`src/rtl/axi_llc_ax_splitter.sv`:
```
// Splits one held AXI AW/AR transaction into per-cache-line LLC descriptors.
// Optional descriptor counter on desc_cnt_o: define AXI_LLC_SPLITTER_CNT_EN.

package axi_llc_ax_splitter_pkg;

  localparam int unsigned NumWays = 4;

  typedef logic [3:0]  llc_id_t;
  typedef logic [31:0] llc_addr_t;
  typedef logic [7:0]  llc_len_t;

  localparam logic [1:0] BurstFixed = 2'b00;
  localparam logic [1:0] BurstIncr  = 2'b01;
  localparam logic [1:0] BurstWrap  = 2'b10;
  localparam logic [1:0] RespOkay   = 2'b00;
  localparam logic [1:0] RespSlvErr = 2'b10;

  typedef struct packed {
    int unsigned SetAssociativity;
    int unsigned NumLines;
    int unsigned NumBlocks;
    int unsigned BlockSize;
    int unsigned BlockOffsetLength;
    int unsigned ByteOffsetLength;
  } llc_cfg_t;

  typedef struct packed {
    int unsigned IdWidth;
    int unsigned AddrWidthFull;
  } llc_axi_cfg_t;

  typedef struct packed {
    llc_id_t    id;
    llc_addr_t  addr;
    llc_len_t   len;
    logic [2:0] size;
    logic [1:0] burst;
    logic       lock;
    logic [3:0] cache;
    logic [2:0] prot;
    logic [3:0] qos;
    logic [3:0] region;
  } ax_chan_t;

  typedef struct packed {
    llc_id_t              a_x_id;
    llc_addr_t            a_x_addr;
    llc_len_t             a_x_len;
    logic [2:0]           a_x_size;
    logic [1:0]           a_x_burst;
    logic                 a_x_lock;
    logic [3:0]           a_x_cache;
    logic [2:0]           a_x_prot;
    logic [1:0]           x_resp;
    logic                 x_last;
    logic                 spm;
    logic                 rw;
    logic [NumWays-1:0]   way_ind;
    logic                 evict;
    logic                 refill;
    logic                 flush;
  } llc_desc_t;

  typedef struct packed {
    logic [31:0] idx;
    logic [63:0] start_addr;
    logic [63:0] end_addr;
  } xbar_rule_64_t;

endpackage

module axi_llc_ax_splitter
  import axi_llc_ax_splitter_pkg::*;
#(
  parameter llc_cfg_t Cfg = '{
    SetAssociativity:  NumWays,
    NumLines:          32'd256,
    NumBlocks:         32'd8,
    BlockSize:         32'd64,
    BlockOffsetLength: 32'd3,
    ByteOffsetLength:  32'd3
  },
  parameter llc_axi_cfg_t AxiCfg = '{
    IdWidth:       32'd4,
    AddrWidthFull: 32'd32
  },
  parameter type  chan_t = ax_chan_t,
  parameter logic Write  = 1'b0,
  parameter type  desc_t = llc_desc_t,
  parameter type  rule_t = xbar_rule_64_t
) (
  input  logic        clk_i,
  input  logic        rst_i,
  input  chan_t       ax_chan_i,
  input  logic        ax_chan_valid_i,
  output logic        ax_chan_ready_o,
  output desc_t       desc_o,
  output logic        desc_valid_o,
  input  logic        desc_ready_i,
  input  rule_t       cached_rule_i,
  input  rule_t       spm_rule_i,
  output logic        busy_o,
  output logic [31:0] desc_cnt_o
);

  localparam int unsigned AW = AxiCfg.AddrWidthFull;
  localparam int unsigned LineOffset =
    Cfg.ByteOffsetLength + Cfg.BlockOffsetLength;
  localparam int unsigned NW = Cfg.SetAssociativity;

  typedef logic [AW-1:0] addr_t;
  typedef logic [7:0]    len_t;
  typedef logic [NW-1:0] way_t;

  localparam addr_t LineBytes = addr_t'(1) << LineOffset;
  localparam addr_t LineMask  = ~(LineBytes - addr_t'(1));
  localparam addr_t WaySize   =
    addr_t'(Cfg.BlockSize / 32'd8 * Cfg.NumBlocks * Cfg.NumLines);

  typedef enum logic {
    Idle = 1'b0,
    Busy = 1'b1
  } state_e;

  state_e state_q;
  state_e state_d;
  chan_t  held_q;

  addr_t cur_addr;
  len_t  cur_len;
  addr_t line_addr;
  addr_t next_line;
  addr_t bytes_on_line;
  addr_t beats_m1_wide;
  len_t  beats_on_line;
  logic  x_last;

  logic  cached_hit;
  logic  spm_hit;
  way_t  spm_way;
  addr_t cached_lo;
  addr_t cached_hi;
  addr_t spm_base;

  logic  ax_hs;
  logic  desc_hs;
  desc_t desc;

  assign ax_hs   = ax_chan_valid_i & ax_chan_ready_o;
  assign desc_hs = desc_valid_o & desc_ready_i;

  // Line cut, derived only from the held transaction
  assign cur_addr      = addr_t'(held_q.addr);
  assign cur_len       = len_t'(held_q.len);
  assign line_addr     = cur_addr & LineMask;
  assign next_line     = line_addr + LineBytes;
  assign bytes_on_line = next_line - cur_addr;
  assign beats_m1_wide = (bytes_on_line - addr_t'(1)) >> held_q.size;
  assign beats_on_line = len_t'(beats_m1_wide) + len_t'(1);

  assign x_last = (held_q.burst == BurstFixed) ||
                  !((beats_on_line - len_t'(1)) < cur_len);

  // Address decode
  assign cached_lo  = addr_t'(cached_rule_i.start_addr);
  assign cached_hi  = addr_t'(cached_rule_i.end_addr);
  assign spm_base   = addr_t'(spm_rule_i.start_addr);
  assign cached_hit = (cur_addr >= cached_lo) && (cur_addr < cached_hi);

  always_comb begin
    addr_t lo;
    spm_hit = 1'b0;
    spm_way = '0;
    lo      = spm_base;
    for (int unsigned i = 0; i < NW; i++) begin
      lo = spm_base + addr_t'(i) * WaySize;
      if (!spm_hit && (cur_addr >= lo) &&
          (cur_addr < lo + WaySize)) begin
        spm_hit    = 1'b1;
        spm_way[i] = 1'b1;
      end
    end
  end

  always_comb begin
    desc           = '0;
    desc.a_x_id    = held_q.id;
    desc.a_x_addr  = held_q.addr;
    desc.a_x_size  = held_q.size;
    desc.a_x_burst = held_q.burst;
    desc.a_x_lock  = held_q.lock;
    desc.a_x_cache = held_q.cache;
    desc.a_x_prot  = held_q.prot;
    desc.rw        = Write;
    desc.x_resp    = RespOkay;
    desc.x_last    = x_last;
    desc.a_x_len   = x_last ? cur_len
                            : beats_on_line - len_t'(1);
    unique case (1'b1)
      cached_hit: desc.spm = 1'b0;
      spm_hit: begin
        desc.spm     = 1'b1;
        desc.way_ind = spm_way;
      end
      default: begin
        desc.spm     = 1'b1;
        desc.way_ind = way_t'(1);
        desc.x_resp  = RespSlvErr;
      end
    endcase
  end

  assign desc_o = desc;

  // FSM: state register
  always_ff @(posedge clk_i or posedge rst_i) begin
    if (rst_i) begin
      state_q <= Idle;
    end else begin
      state_q <= state_d;
    end
  end

  // FSM: next state
  always_comb begin
    state_d = state_q;
    unique case (state_q)
      Idle: if (ax_hs) state_d = Busy;
      Busy: if (desc_hs && x_last && !ax_hs) state_d = Idle;
      default: state_d = Idle;
    endcase
  end

  // FSM: outputs
  always_comb begin
    desc_valid_o    = 1'b0;
    busy_o          = 1'b0;
    ax_chan_ready_o = 1'b0;
    unique case (state_q)
      Idle: ax_chan_ready_o = 1'b1;
      Busy: begin
        desc_valid_o    = 1'b1;
        busy_o          = 1'b1;
        ax_chan_ready_o = desc_ready_i & x_last;
      end
      default: ;
    endcase
  end

  // Held transaction; rewritten to its remainder after each cut
  always_ff @(posedge clk_i or posedge rst_i) begin
    if (rst_i) begin
      held_q <= '0;
    end else if (ax_hs) begin
      held_q <= ax_chan_i;
    end else if (desc_hs && !x_last) begin
      held_q.addr <= next_line;
      held_q.len  <= cur_len - beats_on_line;
    end
  end

`ifdef AXI_LLC_SPLITTER_CNT_EN
  logic [31:0] cnt_q;

  always_ff @(posedge clk_i or posedge rst_i) begin
    if (rst_i) begin
      cnt_q <= '0;
    end else if (desc_hs && (cnt_q != 32'hFFFF_FFFF)) begin
      cnt_q <= cnt_q + 32'd1;
    end
  end

  assign desc_cnt_o = cnt_q;
`else
  assign desc_cnt_o = '0;
`endif

  logic unused_bits;
  assign unused_bits = ^{held_q, cached_rule_i, spm_rule_i};

endmodule

```
`config.mk`:
```
export PLATFORM = asap7
export DESIGN_NAME = axi_llc_ax_splitter
export DESIGN_NICKNAME = d
export VERILOG_FILES = /design/src/rtl/axi_llc_ax_splitter.sv
export SDC_FILE = /design/constraint.sdc
export NUM_CORES = 1
export LEC_CHECK = 0
export BUFFER_PORTS_ARGS = -buffer_cell BUFx2_ASAP7_75t_R
export CORE_ASPECT_RATIO = 1.1
export CORE_UTILIZATION = 46
export CORNER = BC
export CTS_CLUSTER_DIAMETER = 30
export DETAILED_ROUTE_END_ITERATION = 10
export PLACE_DENSITY = 0.82
export SLEW_MARGIN = 20
export SYNTH_ARGS = -nofsm -noshare
export SYNTH_HDL_FRONTEND = slang
export SYNTH_SLANG_ARGS = --single-unit
```
`constraint.sdc`:
```
# times in ps, capacitances in fF
create_clock -name clk_i -period 451 [get_ports clk_i]
set_input_delay 22.55 -clock clk_i [delete_from_list [all_inputs] [get_ports clk_i]]
set_output_delay 22.55 -clock clk_i [all_outputs]
set_load 3 [all_outputs]
```
==> flow_summary.yaml, run 1 <==
layout:
  fill_cells: 1473
  fin_cells: 1723
  final_layout_size_suffix_gt1_frac: 0.515
  final_cell_mix: "BUFx2 (297), AO21x1 (131), INVx1 (105)"
  finalNetCount: 1978
  multi_input_comb_area_um2: 105
  stdcell_area_um2: 174
  regArea_um2: 22.0
  mostFrequentLayoutCell: "BUFx2"
  area_growth_pct: 23.9
  diodes: 0
global_routing:
  first_global_vias: 12200
  grt_overflow_total: 0
  grt_first_pass_wirelength_mm: 6.31
  grt_max_degree: 59
  top_usage_layer: "M3"
  globalRoutem3Util: 0.282
  grt.total_usage: 0.130
  use_m2: 0.267
  m4_usage: 0.0467
routing:
  via_count: 13500
  dr.pass1.iters: 4
  totalWireLength_mm: 4.29
  drt-wirelength-per-cell_um: 2.49
  drt_iter0_drc: 351
  ant_nets: 0
  avgViaCountPerCell: 7.81
  drc: 0
timing:
  drv_slew: 0
  worstMarginPinSlew_ps: 227
  fin_crit_ps: 487
  hold_viol_final: 0
  fin_ws_ps: -36.0
  finalClockSkew_ps: 3.46
  relSlewSlack: 0.290
  max_clock_freq_ghz: 2.05
  min_period_over_period: 1.08
  setup_viol: 66
  setup_tns_ps: -1185
  grt_setup_unrepaired: "yes"
  whs_ps: 1.97
power_and_ir_drop:
  vdd.ir_drop.worst_mv: 6.48
  p_leak_nw: 113
  power.density_nw_per_um2: 18800
worst_setup_path:
  crit_type: "reg -> out"
  r2r_start: "desc_o[23]$_DFFE_PP0P_"
  crit_start: "desc_o[23]$_DFFE_PP0P_"
  crit_required_ps: 428
  worstSetupEndpointType: "output port"
  cp-start-kind: "flop"
  cp.arrival_ps: 464
  crit_fanout: 8
  r2r_cells: 22
logic_synthesis:
  syn_area_um2: 140
  async_flop_share: 1.00
  synth-seq-area-share: 0.157
  synthCells: 1218
  ys_ff_latch: 58
  synth_ff_type: "DFFASRHQNx1"
  yosys.area.top_type: "DFFASRHQNx1"
  syn_avg_cell_area_um2: 0.115
  yosys.area.top_type_share: 0.157
  synthTopCellsByArea: "DFFASRHQNx1 (16%), XNOR2x2 (11%), AO21x1 (8.3%)"
  synth_warnings: 1
  yosys.cell_types.count: 46
floorplanning:
  ios: 493
  coreArea_um2: 300
  fp.dieArea_um2: 379
  fp.dieH_um: 20.3
  floorplan.initialDensity: 0.468
  rows: 67
  die_w_um: 18.6
placed_design:
  placed_cells: 1587
  dpl-instance-area_um2: 160
  port_buffers: 223
  hpwlAfterDp_mm: 3.10
  gp_congestion: 0.605
  dpl_worst_slack_ps: -17.8
cts:
  insertion_delay_ps: 48
  clock_path_buffers: 2
  cts_tree: "built"
  root_buffer: "BUFx4"
  numCtsBuffers: 9
  htreeDepth: 3
  clkSinkCount: 58
  clk_transition_reported_paths_ps: 17
min_path:
  min_path_type: "in -> reg"
  whs_path_depth: 3
  min_from: "ax_chan_i[59]"
run_status:
  failed_checks: "negative setup slack"
  outcome: "finished, violations left"
job:
  drv_cap: 0
==> power breakdown <==
group / internal [mW] / total (mW) / switching, mW
registers: 0.330 / 0.494 / 0.164
logic: 1.40 / 2.61 / 1.22
clock network: 0.0585 / 0.151 / 0.0920
total: 1.79 / 3.26 / 1.47
==> synthesized netlist by cell type, types with 10 or more instances <==
cell           n
NOR2x1        33
XNOR2x2       97
AO21x1       133
OAI21x1       20
AND5x1        12
OR4x1         29
MAJx2         36
NAND2x1       65
AND4x1        28
AO221x1       15
AOI21x1       10
XOR2x2        29
OA21x2        52
OA211x2       40
OR2x2         46
INVx1        110
OR3x1         53
OA22x2        18
DFFASRHQNx1   58
AND3x1        41
AND2x2        45
BUFx2        136
AO32x1        27
==> layer usage <==
metal	routed length, um	vias up
M1	-	4953
M2	1290	7139
M3	2220	1214
M4	619	157
M5	165	0
M6	0	0
M7	0	-
==> metrics by stage <==
stage           util  power, mW
2_1_floorplan      -       2.40
3_3_place_gp   0.534       2.78
3_5_place_dp   0.534       2.80
4_1_cts        0.571       3.09
5_1_grt        0.580       3.35
6_report       0.580       3.26
==> kinds of logic after synthesis <==
family                   Yosys count  share of synthesized area
AO/OA/AOI/OAI                    371                      0.304
AND/OR/NAND/NOR                  371                      0.247
buffers and inverters            249                      0.107
XOR/XNOR                         126                      0.144
flip-flops                        58                      0.157
adder cells (fa/ha/maj)           41                     0.0410
other                              2                   0.000624
==> flip-flops by register name, summed over array words and instances, names as in the netlist <==
| name | flops |
|---|---|
| cur_addr | 32 |
| cur_len | 8 |
| desc_o | 17 |
| state_q | 1 |
==> repair_timing <==
item | CTS | global route
gates resized for setup | 29 | 30
hold buffers | 80 | 3
pin swaps | 20 | 11
gates cloned | 10 | 1
setup buffers | 13 | 14
endpoints found under the hold margin | 54 | 3
endpoints found under the setup margin | 66 | 66
==> critical path, cell delays in order (launching register included) <==
cell	delay, ps
DFFASRHQNx1	45
BUFx6f	18
NAND2x2	6
OA211x2	28
OR3x1	24
OA21x2	18
NAND2x2	10
FAx1	19
AO21x1	20
AO33x2	28
AOI211x1	14
FAx1	24
FAx1	33
FAx1	25
OAI22x1	25
BUFx6f	21
BUFx6f	14
AND2x4	13
AO21x1	11
BUFx3	15
==> path summary, 6_finish.rpt <==
check / end / slack (ps)
worst max-delay path: desc_o[30] / -36
worst min-delay path: cur_addr[30]$_DFFE_PP0P_ / 2
worst max register to register: cur_len[0]$_DFFE_PP0P_ / -26
worst min register to register: cur_len[7]$_DFFE_PP0P_ / 52
max in group asynchronous: cur_addr[0]$_DFFE_PP0P_ / 388
min in group asynchronous: cur_addr[30]$_DFFE_PP0P_ / 10
==> area by class of cell <==
cell class	instances	share of cell area
Clock buffer	9	0.00529
Clock inverter	7	0.00487
Inverter	110	0.0282
Multi-Input combinational cell	916	0.603
Sequential cell	58	0.127
Tap cell	134	0.0225
Tie cell	95	0.0239
Timing Repair Buffer	394	0.186
(Power assumes the default switching activity.)
==> run 2, diff against run 1 <==
--- a/config.mk
+++ b/config.mk
@@ -12,6 +12,7 @@
 export CTS_CLUSTER_DIAMETER = 30
 export DETAILED_ROUTE_END_ITERATION = 10
 export PLACE_DENSITY = 0.82
+export SETUP_SLACK_MARGIN = 50.0
 export SLEW_MARGIN = 20
 export SYNTH_ARGS = -nofsm -noshare
 export SYNTH_HDL_FRONTEND = slang
==> flow_summary.yaml, run 2 (synthesis gave the netlist of run 1 again) <==
floorplanning:
  ios: 493
  floorplan.initialDensity: 0.468
  die_w_um: 18.6
  coreArea_um2: 300
  fp.dieArea_um2: 379
  fp.dieH_um: 20.3
  rows: 67
layout:
  diodes: 0
  final_cell_mix: "BUFx2 (298), AO21x1 (131), INVx1 (101)"
  finalNetCount: 1981
  area_growth_pct: 24.2
  mostFrequentLayoutCell: "BUFx2"
  multi_input_comb_area_um2: 105
  regArea_um2: 22.0
  fill_cells: 1406
  largest_register_ffs: 32
  final_layout_size_suffix_gt1_frac: 0.519
timing:
  relSlewSlack: 0.179
  drv_slew: 0
  finalClockSkew_ps: 3.67
  max_clock_freq_ghz: 2.06
  hold_viol_final: 0
  worstMarginPinSlew_ps: 263
  whs_ps: 0.143
  grt_setup_unrepaired: "yes"
  min_period_over_period: 1.07
  fin_crit_ps: 485
  fin_ws_ps: -33.6
  setup_viol: 66
worst_setup_path:
  crit_path_frequent_cell: "FAx1"
  slowest_delay_ps: 41
  crit_type: "reg -> out"
  r2r_cells: 22
  r2r_slack_ps: -25
  crit_fanout: 7
  worstSetupEndpointType: "output port"
  crit_required_ps: 428
  worstPathCellList: "BUFx3 > NAND2x1 > OA211x2 > OR3x1 > OA21x2 > NAND2x2 > FAx1 > AO21x1 > AO33x2 > AOI211x1 > FAx1 > FAx1 > FAx1 > OAI22x1 > INVx1 > BUFx3 > AND3x1 > AO21x1 > BUFx3"
  r2r-end: "cur_addr[16]$_DFFE_PP0P_"
  cp-start-kind: "flop"
  cp.arrival_ps: 462
  r2r_start: "desc_o[23]$_DFFE_PP0P_"
  cpMaxStageDelayCell: "DFFASRHQNx1"
cts:
  root_buffer: "BUFx4"
  cts_tree: "built"
  clkSinkCount: 58
  clock_path_buffers: 2
  insertion_delay_ps: 48
  htreeDepth: 3
  numCtsBuffers: 9
  clk_transition_reported_paths_ps: 18
routing:
  drt-wirelength-per-cell_um: 2.51
  via_count: 13800
  dr.pass1.iters: 4
  drc: 0
  drt_iter0_drc: 452
  totalWireLength_mm: 4.34
  avgViaCountPerCell: 7.99
  ant_nets: 0
global_routing:
  grt.total_usage: 0.127
  first_global_vias: 12000
  grt_first_pass_wirelength_mm: 6.21
  grt_overflow_total: 0
  grt_max_degree: 59
placed_design:
  port_buffers: 223
  gp_congestion: 0.607
  hpwlAfterDp_mm: 3.11
  dpl_worst_slack_ps: -12.5
run_status:
  outcome: "finished, violations left"
  failed_checks: "negative setup slack"
power_and_ir_drop:
  intPower_mw: 1.78
  p_sw_frac: 0.453
  p_leak_nw: 114
  power.density_nw_per_um2: 18700
  vdd.ir_drop.worst_mv: 7.02
  p_seq_frac: 0.151
  clockPowerShare: 0.046
  pwr-share-comb: 0.803
  power.switching_mw: 1.48
min_path:
  min_path_type: "in -> async"
job:
  drv_cap: 0
-- run 2: changes by cell type in the layout (fill, tap and decap cells not counted), moves of 2 or more --
cell	change
INVx1	-4
BUFx3	+2
AND3x1	-2
BUFx4f	+2
INVx2	+4
-- run 2: power groups by stage --
| stage | clock, mW | combinational [mW] | sequential (mW) |
|---|---|---|---|
| finish | 0.150 | 2.62 | 0.492 |
| global route | 0.153 | 2.69 | 0.499 |
| floorplan | 0 | 2.03 | 0.386 |
| CTS | 0.147 | 2.39 | 0.497 |
| detailed placement | 0 | 2.28 | 0.502 |
| global placement | 0 | 2.26 | 0.498 |
-- run 2: layout make-up --
type                            count  share of cell area
Multi-Input combinational cell    916               0.602
Clock inverter                      7             0.00486
Tap cell                          134              0.0224
Tie cell                           95              0.0239
Timing Repair Buffer              397               0.187
Clock buffer                        9             0.00527
Sequential cell                    58               0.126
Inverter                          110              0.0285
-- run 2: routing by layer --
metal,global-route usage,vias up,wire (um)
M7,0,-,0
M6,0,0,0
M5,0.0251,0,159
M4,0.0510,175,673
M3,0.274,1345,2240
M2,0.264,7310,1270
M1,-,4959,-
-- run 2: timing repair --
action / in CTS / in global routing
endpoints found under the hold margin: 54 / 3
hold buffers: 79 / 3
setup buffers: 13 / 20
gates resized for setup: 23 / 49
pin swaps: 14 / 26
gates cloned: 5 / 7
setup endpoints to repair: 68 / 69
-- run 2: critical path: cells and delay by family (launching register included) --
kind / cells / cell delay (ps)
AND/OR/NAND/NOR: 4 / 55
AO/OA/AOI/OAI: 7 / 150
flip-flops: 1 / 41
adder cells (fa/ha/maj): 4 / 98
buffers and inverters: 4 / 66
-- run 2: how the worst max path moves through the flow --
stage / slack, ps / endpoint / from
2_1_floorplan: -12 / cur_addr[13]$_DFFE_PP0P_ / cur_addr[4]$_DFFE_PP0P_
3_3_place_gp: -12 / cur_len[7]$_DFFE_PP0P_ / desc_o[23]$_DFFE_PP0P_
3_5_place_dp: -12 / cur_len[7]$_DFFE_PP0P_ / desc_o[23]$_DFFE_PP0P_
4_1_cts: -25 / desc_o[28] / desc_o[23]$_DFFE_PP0P_
5_1_grt: -45 / desc_o[28] / desc_o[23]$_DFFE_PP0P_
6_report: -34 / desc_o[28] / desc_o[23]$_DFFE_PP0P_
-- run 2: metrics by stage --
step / std cells / cell area [um^2] / TNS, ps / total power, mW / utilization
final: 1726 / 174 / -1085 / 3.26 / 0.581
after global routing: 1726 / 174 / -1693 / 3.34 / 0.581
after CTS: 1696 / 170 / -230 / 3.04 / 0.566
after floorplan: 1311 / 145 / -222 / 2.42 / -
after global placement: 1583 / 160 / -207 / 2.76 / 0.532
after detailed placement: 1583 / 160 / -244 / 2.78 / 0.532
==> run 3, diff against run 2 <==
--- a/config.mk
+++ b/config.mk
@@ -5,9 +5,10 @@
 export SDC_FILE = /design/constraint.sdc
 export NUM_CORES = 1
 export LEC_CHECK = 0
+export ABC_AREA = 1
 export BUFFER_PORTS_ARGS = -buffer_cell BUFx2_ASAP7_75t_R
 export CORE_ASPECT_RATIO = 1.1
-export CORE_UTILIZATION = 46
+export CORE_UTILIZATION = 47
 export CORNER = BC
 export CTS_CLUSTER_DIAMETER = 30
 export DETAILED_ROUTE_END_ITERATION = 10
==> flow_summary.yaml, run 3 <==
global_routing:
  grt_max_degree: 49
  first_global_vias: 13100
  grt_overflow_total: 0
  grt.total_usage: 0.123
  grt_first_pass_wirelength_mm: 6.57
placed_design:
  port_buffers: 223
  gp_congestion: 0.611
  hpwlAfterDp_mm: 3.42
  placed_cells: 1824
  dpl_worst_slack_ps: -20.0
floorplanning:
  floorplan.initialDensity: 0.478
  die_w_um: 19.4
  ios: 493
  fp.dieH_um: 21.2
  coreArea_um2: 329
  rows: 70
  fp.dieArea_um2: 412
routing:
  drc: 0
  via_count: 13700
  totalWireLength_mm: 4.32
  drt-wirelength-per-cell_um: 2.25
  dr.pass1.iters: 4
  avgViaCountPerCell: 7.13
  ant_nets: 0
  drt_iter0_drc: 210
timing:
  grt_setup_unrepaired: "yes"
  relSlewSlack: 0.441
  min_period_over_period: 1.06
  hold_viol_final: 0
  worstMarginPinSlew_ps: 179
  fin_crit_ps: 478
  fin_ws_ps: -26.9
  drv_slew: 0
  max_clock_freq_ghz: 2.09
  setup_viol: 55
  finalClockSkew_ps: 4.31
logic_synthesis:
  yosys.area.top_type: "DFFASRHQNx1"
  synth_common_cells: "INVx1 (190), NAND2x1 (188), NOR2x1 (152), BUFx2 (103), XOR2x2 (92)"
  synthCells: 1433
  synthTopCellsByArea: "DFFASRHQNx1 (14%), NAND2x1 (10%), XOR2x2 (9.4%)"
  synth_warnings: 1
  async_flop_share: 1.00
  yosys.cell_types.count: 47
  synth_ff_type: "DFFASRHQNx1"
  synthMostInstantiatedCell: "INVx1"
  syn_avg_cell_area_um2: 0.110
  syn_area_um2: 157
  yosys.area.top_type_share: 0.140
  synth-seq-area-share: 0.140
  ys_ff_latch: 58
worst_setup_path:
  crit_type: "reg -> out"
  r2r_cells: 23
  worstSetupEndpointType: "output port"
  cp-start-kind: "flop"
  crit_buf_inv: 5
  cp.arrival_ps: 455
  crit_fanout: 14
  crit_family: "compound AO/OA/AOI/OAI gates"
  crit_required_ps: 428
  crit_path_frequent_cell: "FAx1"
  worstPathCellList: "BUFx6f > AND2x4 > AO21x1 > AND2x2 > NOR2x1 > AO21x2 > NAND2x2 > FAx1 > OR2x2 > AO21x1 > OA21x2 > OAI21x1 > FAx1 > FAx1 > FAx1 > OA21x2 > INVx6 > AO21x2 > BUFx6f > BUFx12f > BUFx6f"
  cpMaxStageDelayCell: "DFFASRHQNx1"
  slowest_delay_ps: 44
  crit_cells: 21
cts:
  cts_tree: "built"
  insertion_delay_ps: 49
  clk_transition_reported_paths_ps: 16
  clkSinkCount: 58
  htreeDepth: 3
  numCtsBuffers: 9
  root_buffer: "BUFx4"
  clock_path_buffers: 2
power_and_ir_drop:
  vdd.ir_drop.worst_mv: 7.18
  power.switching_mw: 1.70
  p_leak_nw: 115
  intPower_mw: 1.83
  clockPowerShare: 0.052
  power.density_nw_per_um2: 18600
  p_seq_frac: 0.143
  pwr-share-comb: 0.805
  p_sw_frac: 0.482
min_path:
  min_path_type: "in -> reg"
  whs_path_depth: 3
layout:
  final_layout_size_suffix_gt1_frac: 0.390
  diodes: 0
  fin_cells: 1920
  largest_register_ffs: 32
  mostFrequentLayoutCell: "BUFx2"
  final_cell_mix: "BUFx2 (268), NAND2x1 (187), INVx1 (181)"
  finalNetCount: 2169
  area_growth_pct: 20.5
  fill_cells: 1618
run_status:
  failed_checks: "negative setup slack"
  outcome: "finished, violations left"
job:
  drv_cap: 0
-- run 3: cell types whose count changed after synthesis, moves of 46 or more --
cell,change
NOR2x1,+119
OAI21x1,+59
OR3x1,-49
AOI21x1,+55
XNOR2x2,-89
INVx1,+80
NAND2x1,+123
XOR2x2,+63
AO21x1,-46
-- run 3: what timing repair did --
action,4_1_cts,5_1_grt
resized for setup,53,33
hold buffers,42,12
cloned,6,4
setup endpoints to repair,67,67
hold endpoints to repair,41,12
pin swaps,12,5
setup buffers,10,6
-- run 3: logic make-up (layout without fill, tap and decap cells) --
kind of cell	after synthesis	after routing	synth area share
simple gates	552	553	0.345
xor+xnor	104	104	0.106
compound gates	367	367	0.263
other cells	2	95	0.000556
flops	58	58	0.140
buf+inv	321	574	0.118
fa+ha+maj	29	29	0.0265
-- run 3: path summary, 6_finish.rpt --
path	startpoint	to	slack, ps
min reg2reg	desc_o[14]$_DFFE_PP0P_	desc_o[14]$_DFFE_PP0P_	49
max in group asynchronous	rst_i	cur_addr[0]$_DFFE_PP0P_	344
max	desc_o[22]$_DFFE_PP0P_	ax_chan_ready_o	-27
min in group asynchronous	rst_i	cur_len[4]$_DFFE_PP0P_	19
min	ax_chan_i[29]	cur_addr[0]$_DFFE_PP0P_	0.7
max reg2reg	desc_o[22]$_DFFE_PP0P_	cur_addr[27]$_DFFE_PP0P_	-19
-- run 3: final cells by class --
cell class	instances	area, um^2	share of cell area
clock inverter	4	0.365	0.00192
tie	95	4.16	0.0219
multi-input combinational	1053	117	0.620
clock buffer	12	1.62	0.00854
tap	140	4.08	0.0216
timing repair buffer	357	30.5	0.161
inverter	201	9.35	0.0493
sequential	58	22.0	0.116
-- run 3: routing by layer --
layer / GRT usage / wire, um / vias to the layer above
M1: - / - / 5210
M2: 0.235 / 1250 / 7250
M3: 0.280 / 2280 / 1067
M4: 0.0505 / 614 / 153
M5: 0.0285 / 164 / 2
M6: 0 / 5 / 0
M7: 0 / 0 / -
-- run 3: stage by stage --
stage               area [um^2]  setup TNS (ps)  power (mW)   util  hold WS (ps)
floorplan                   162            -250        2.60      -          25.9
global placement            178            -259        3.01  0.541          39.0
detailed placement          178            -360        3.05  0.541          39.0
CTS                         186            -256        3.39  0.566         0.107
global route                189           -1483        3.64  0.576         -1.14
finish                      189            -770        3.53  0.576         0.669
-- run 3: power by group through the flow --
stage               clock network, mW  registers, mW  logic (mW)
global placement                    0          0.504        2.51
global route                    0.187          0.513        2.94
CTS                             0.179          0.502        2.71
finish                          0.182          0.506        2.84
floorplan                           0          0.383        2.22
detailed placement                  0          0.506        2.54
-- run 3: worst register-to-register path, stage by stage, from the launching register on --
cell and delay, ps:
DFFASRHQNx1 44, BUFx6f 19, AND2x4 16, AO21x1 17, AND2x2 17, NOR2x1 7, AO21x2 19, NAND2x2 11
FAx1 15, OR2x2 21, AO21x1 11, OA21x2 16, OAI21x1 10, FAx1 25, FAx1 25, FAx1 26
OA21x2 28, BUFx3 17, BUFx3 12, AND3x4 23, NOR2x2 24, BUFx6f 23, AO32x1 22, AO21x1 16
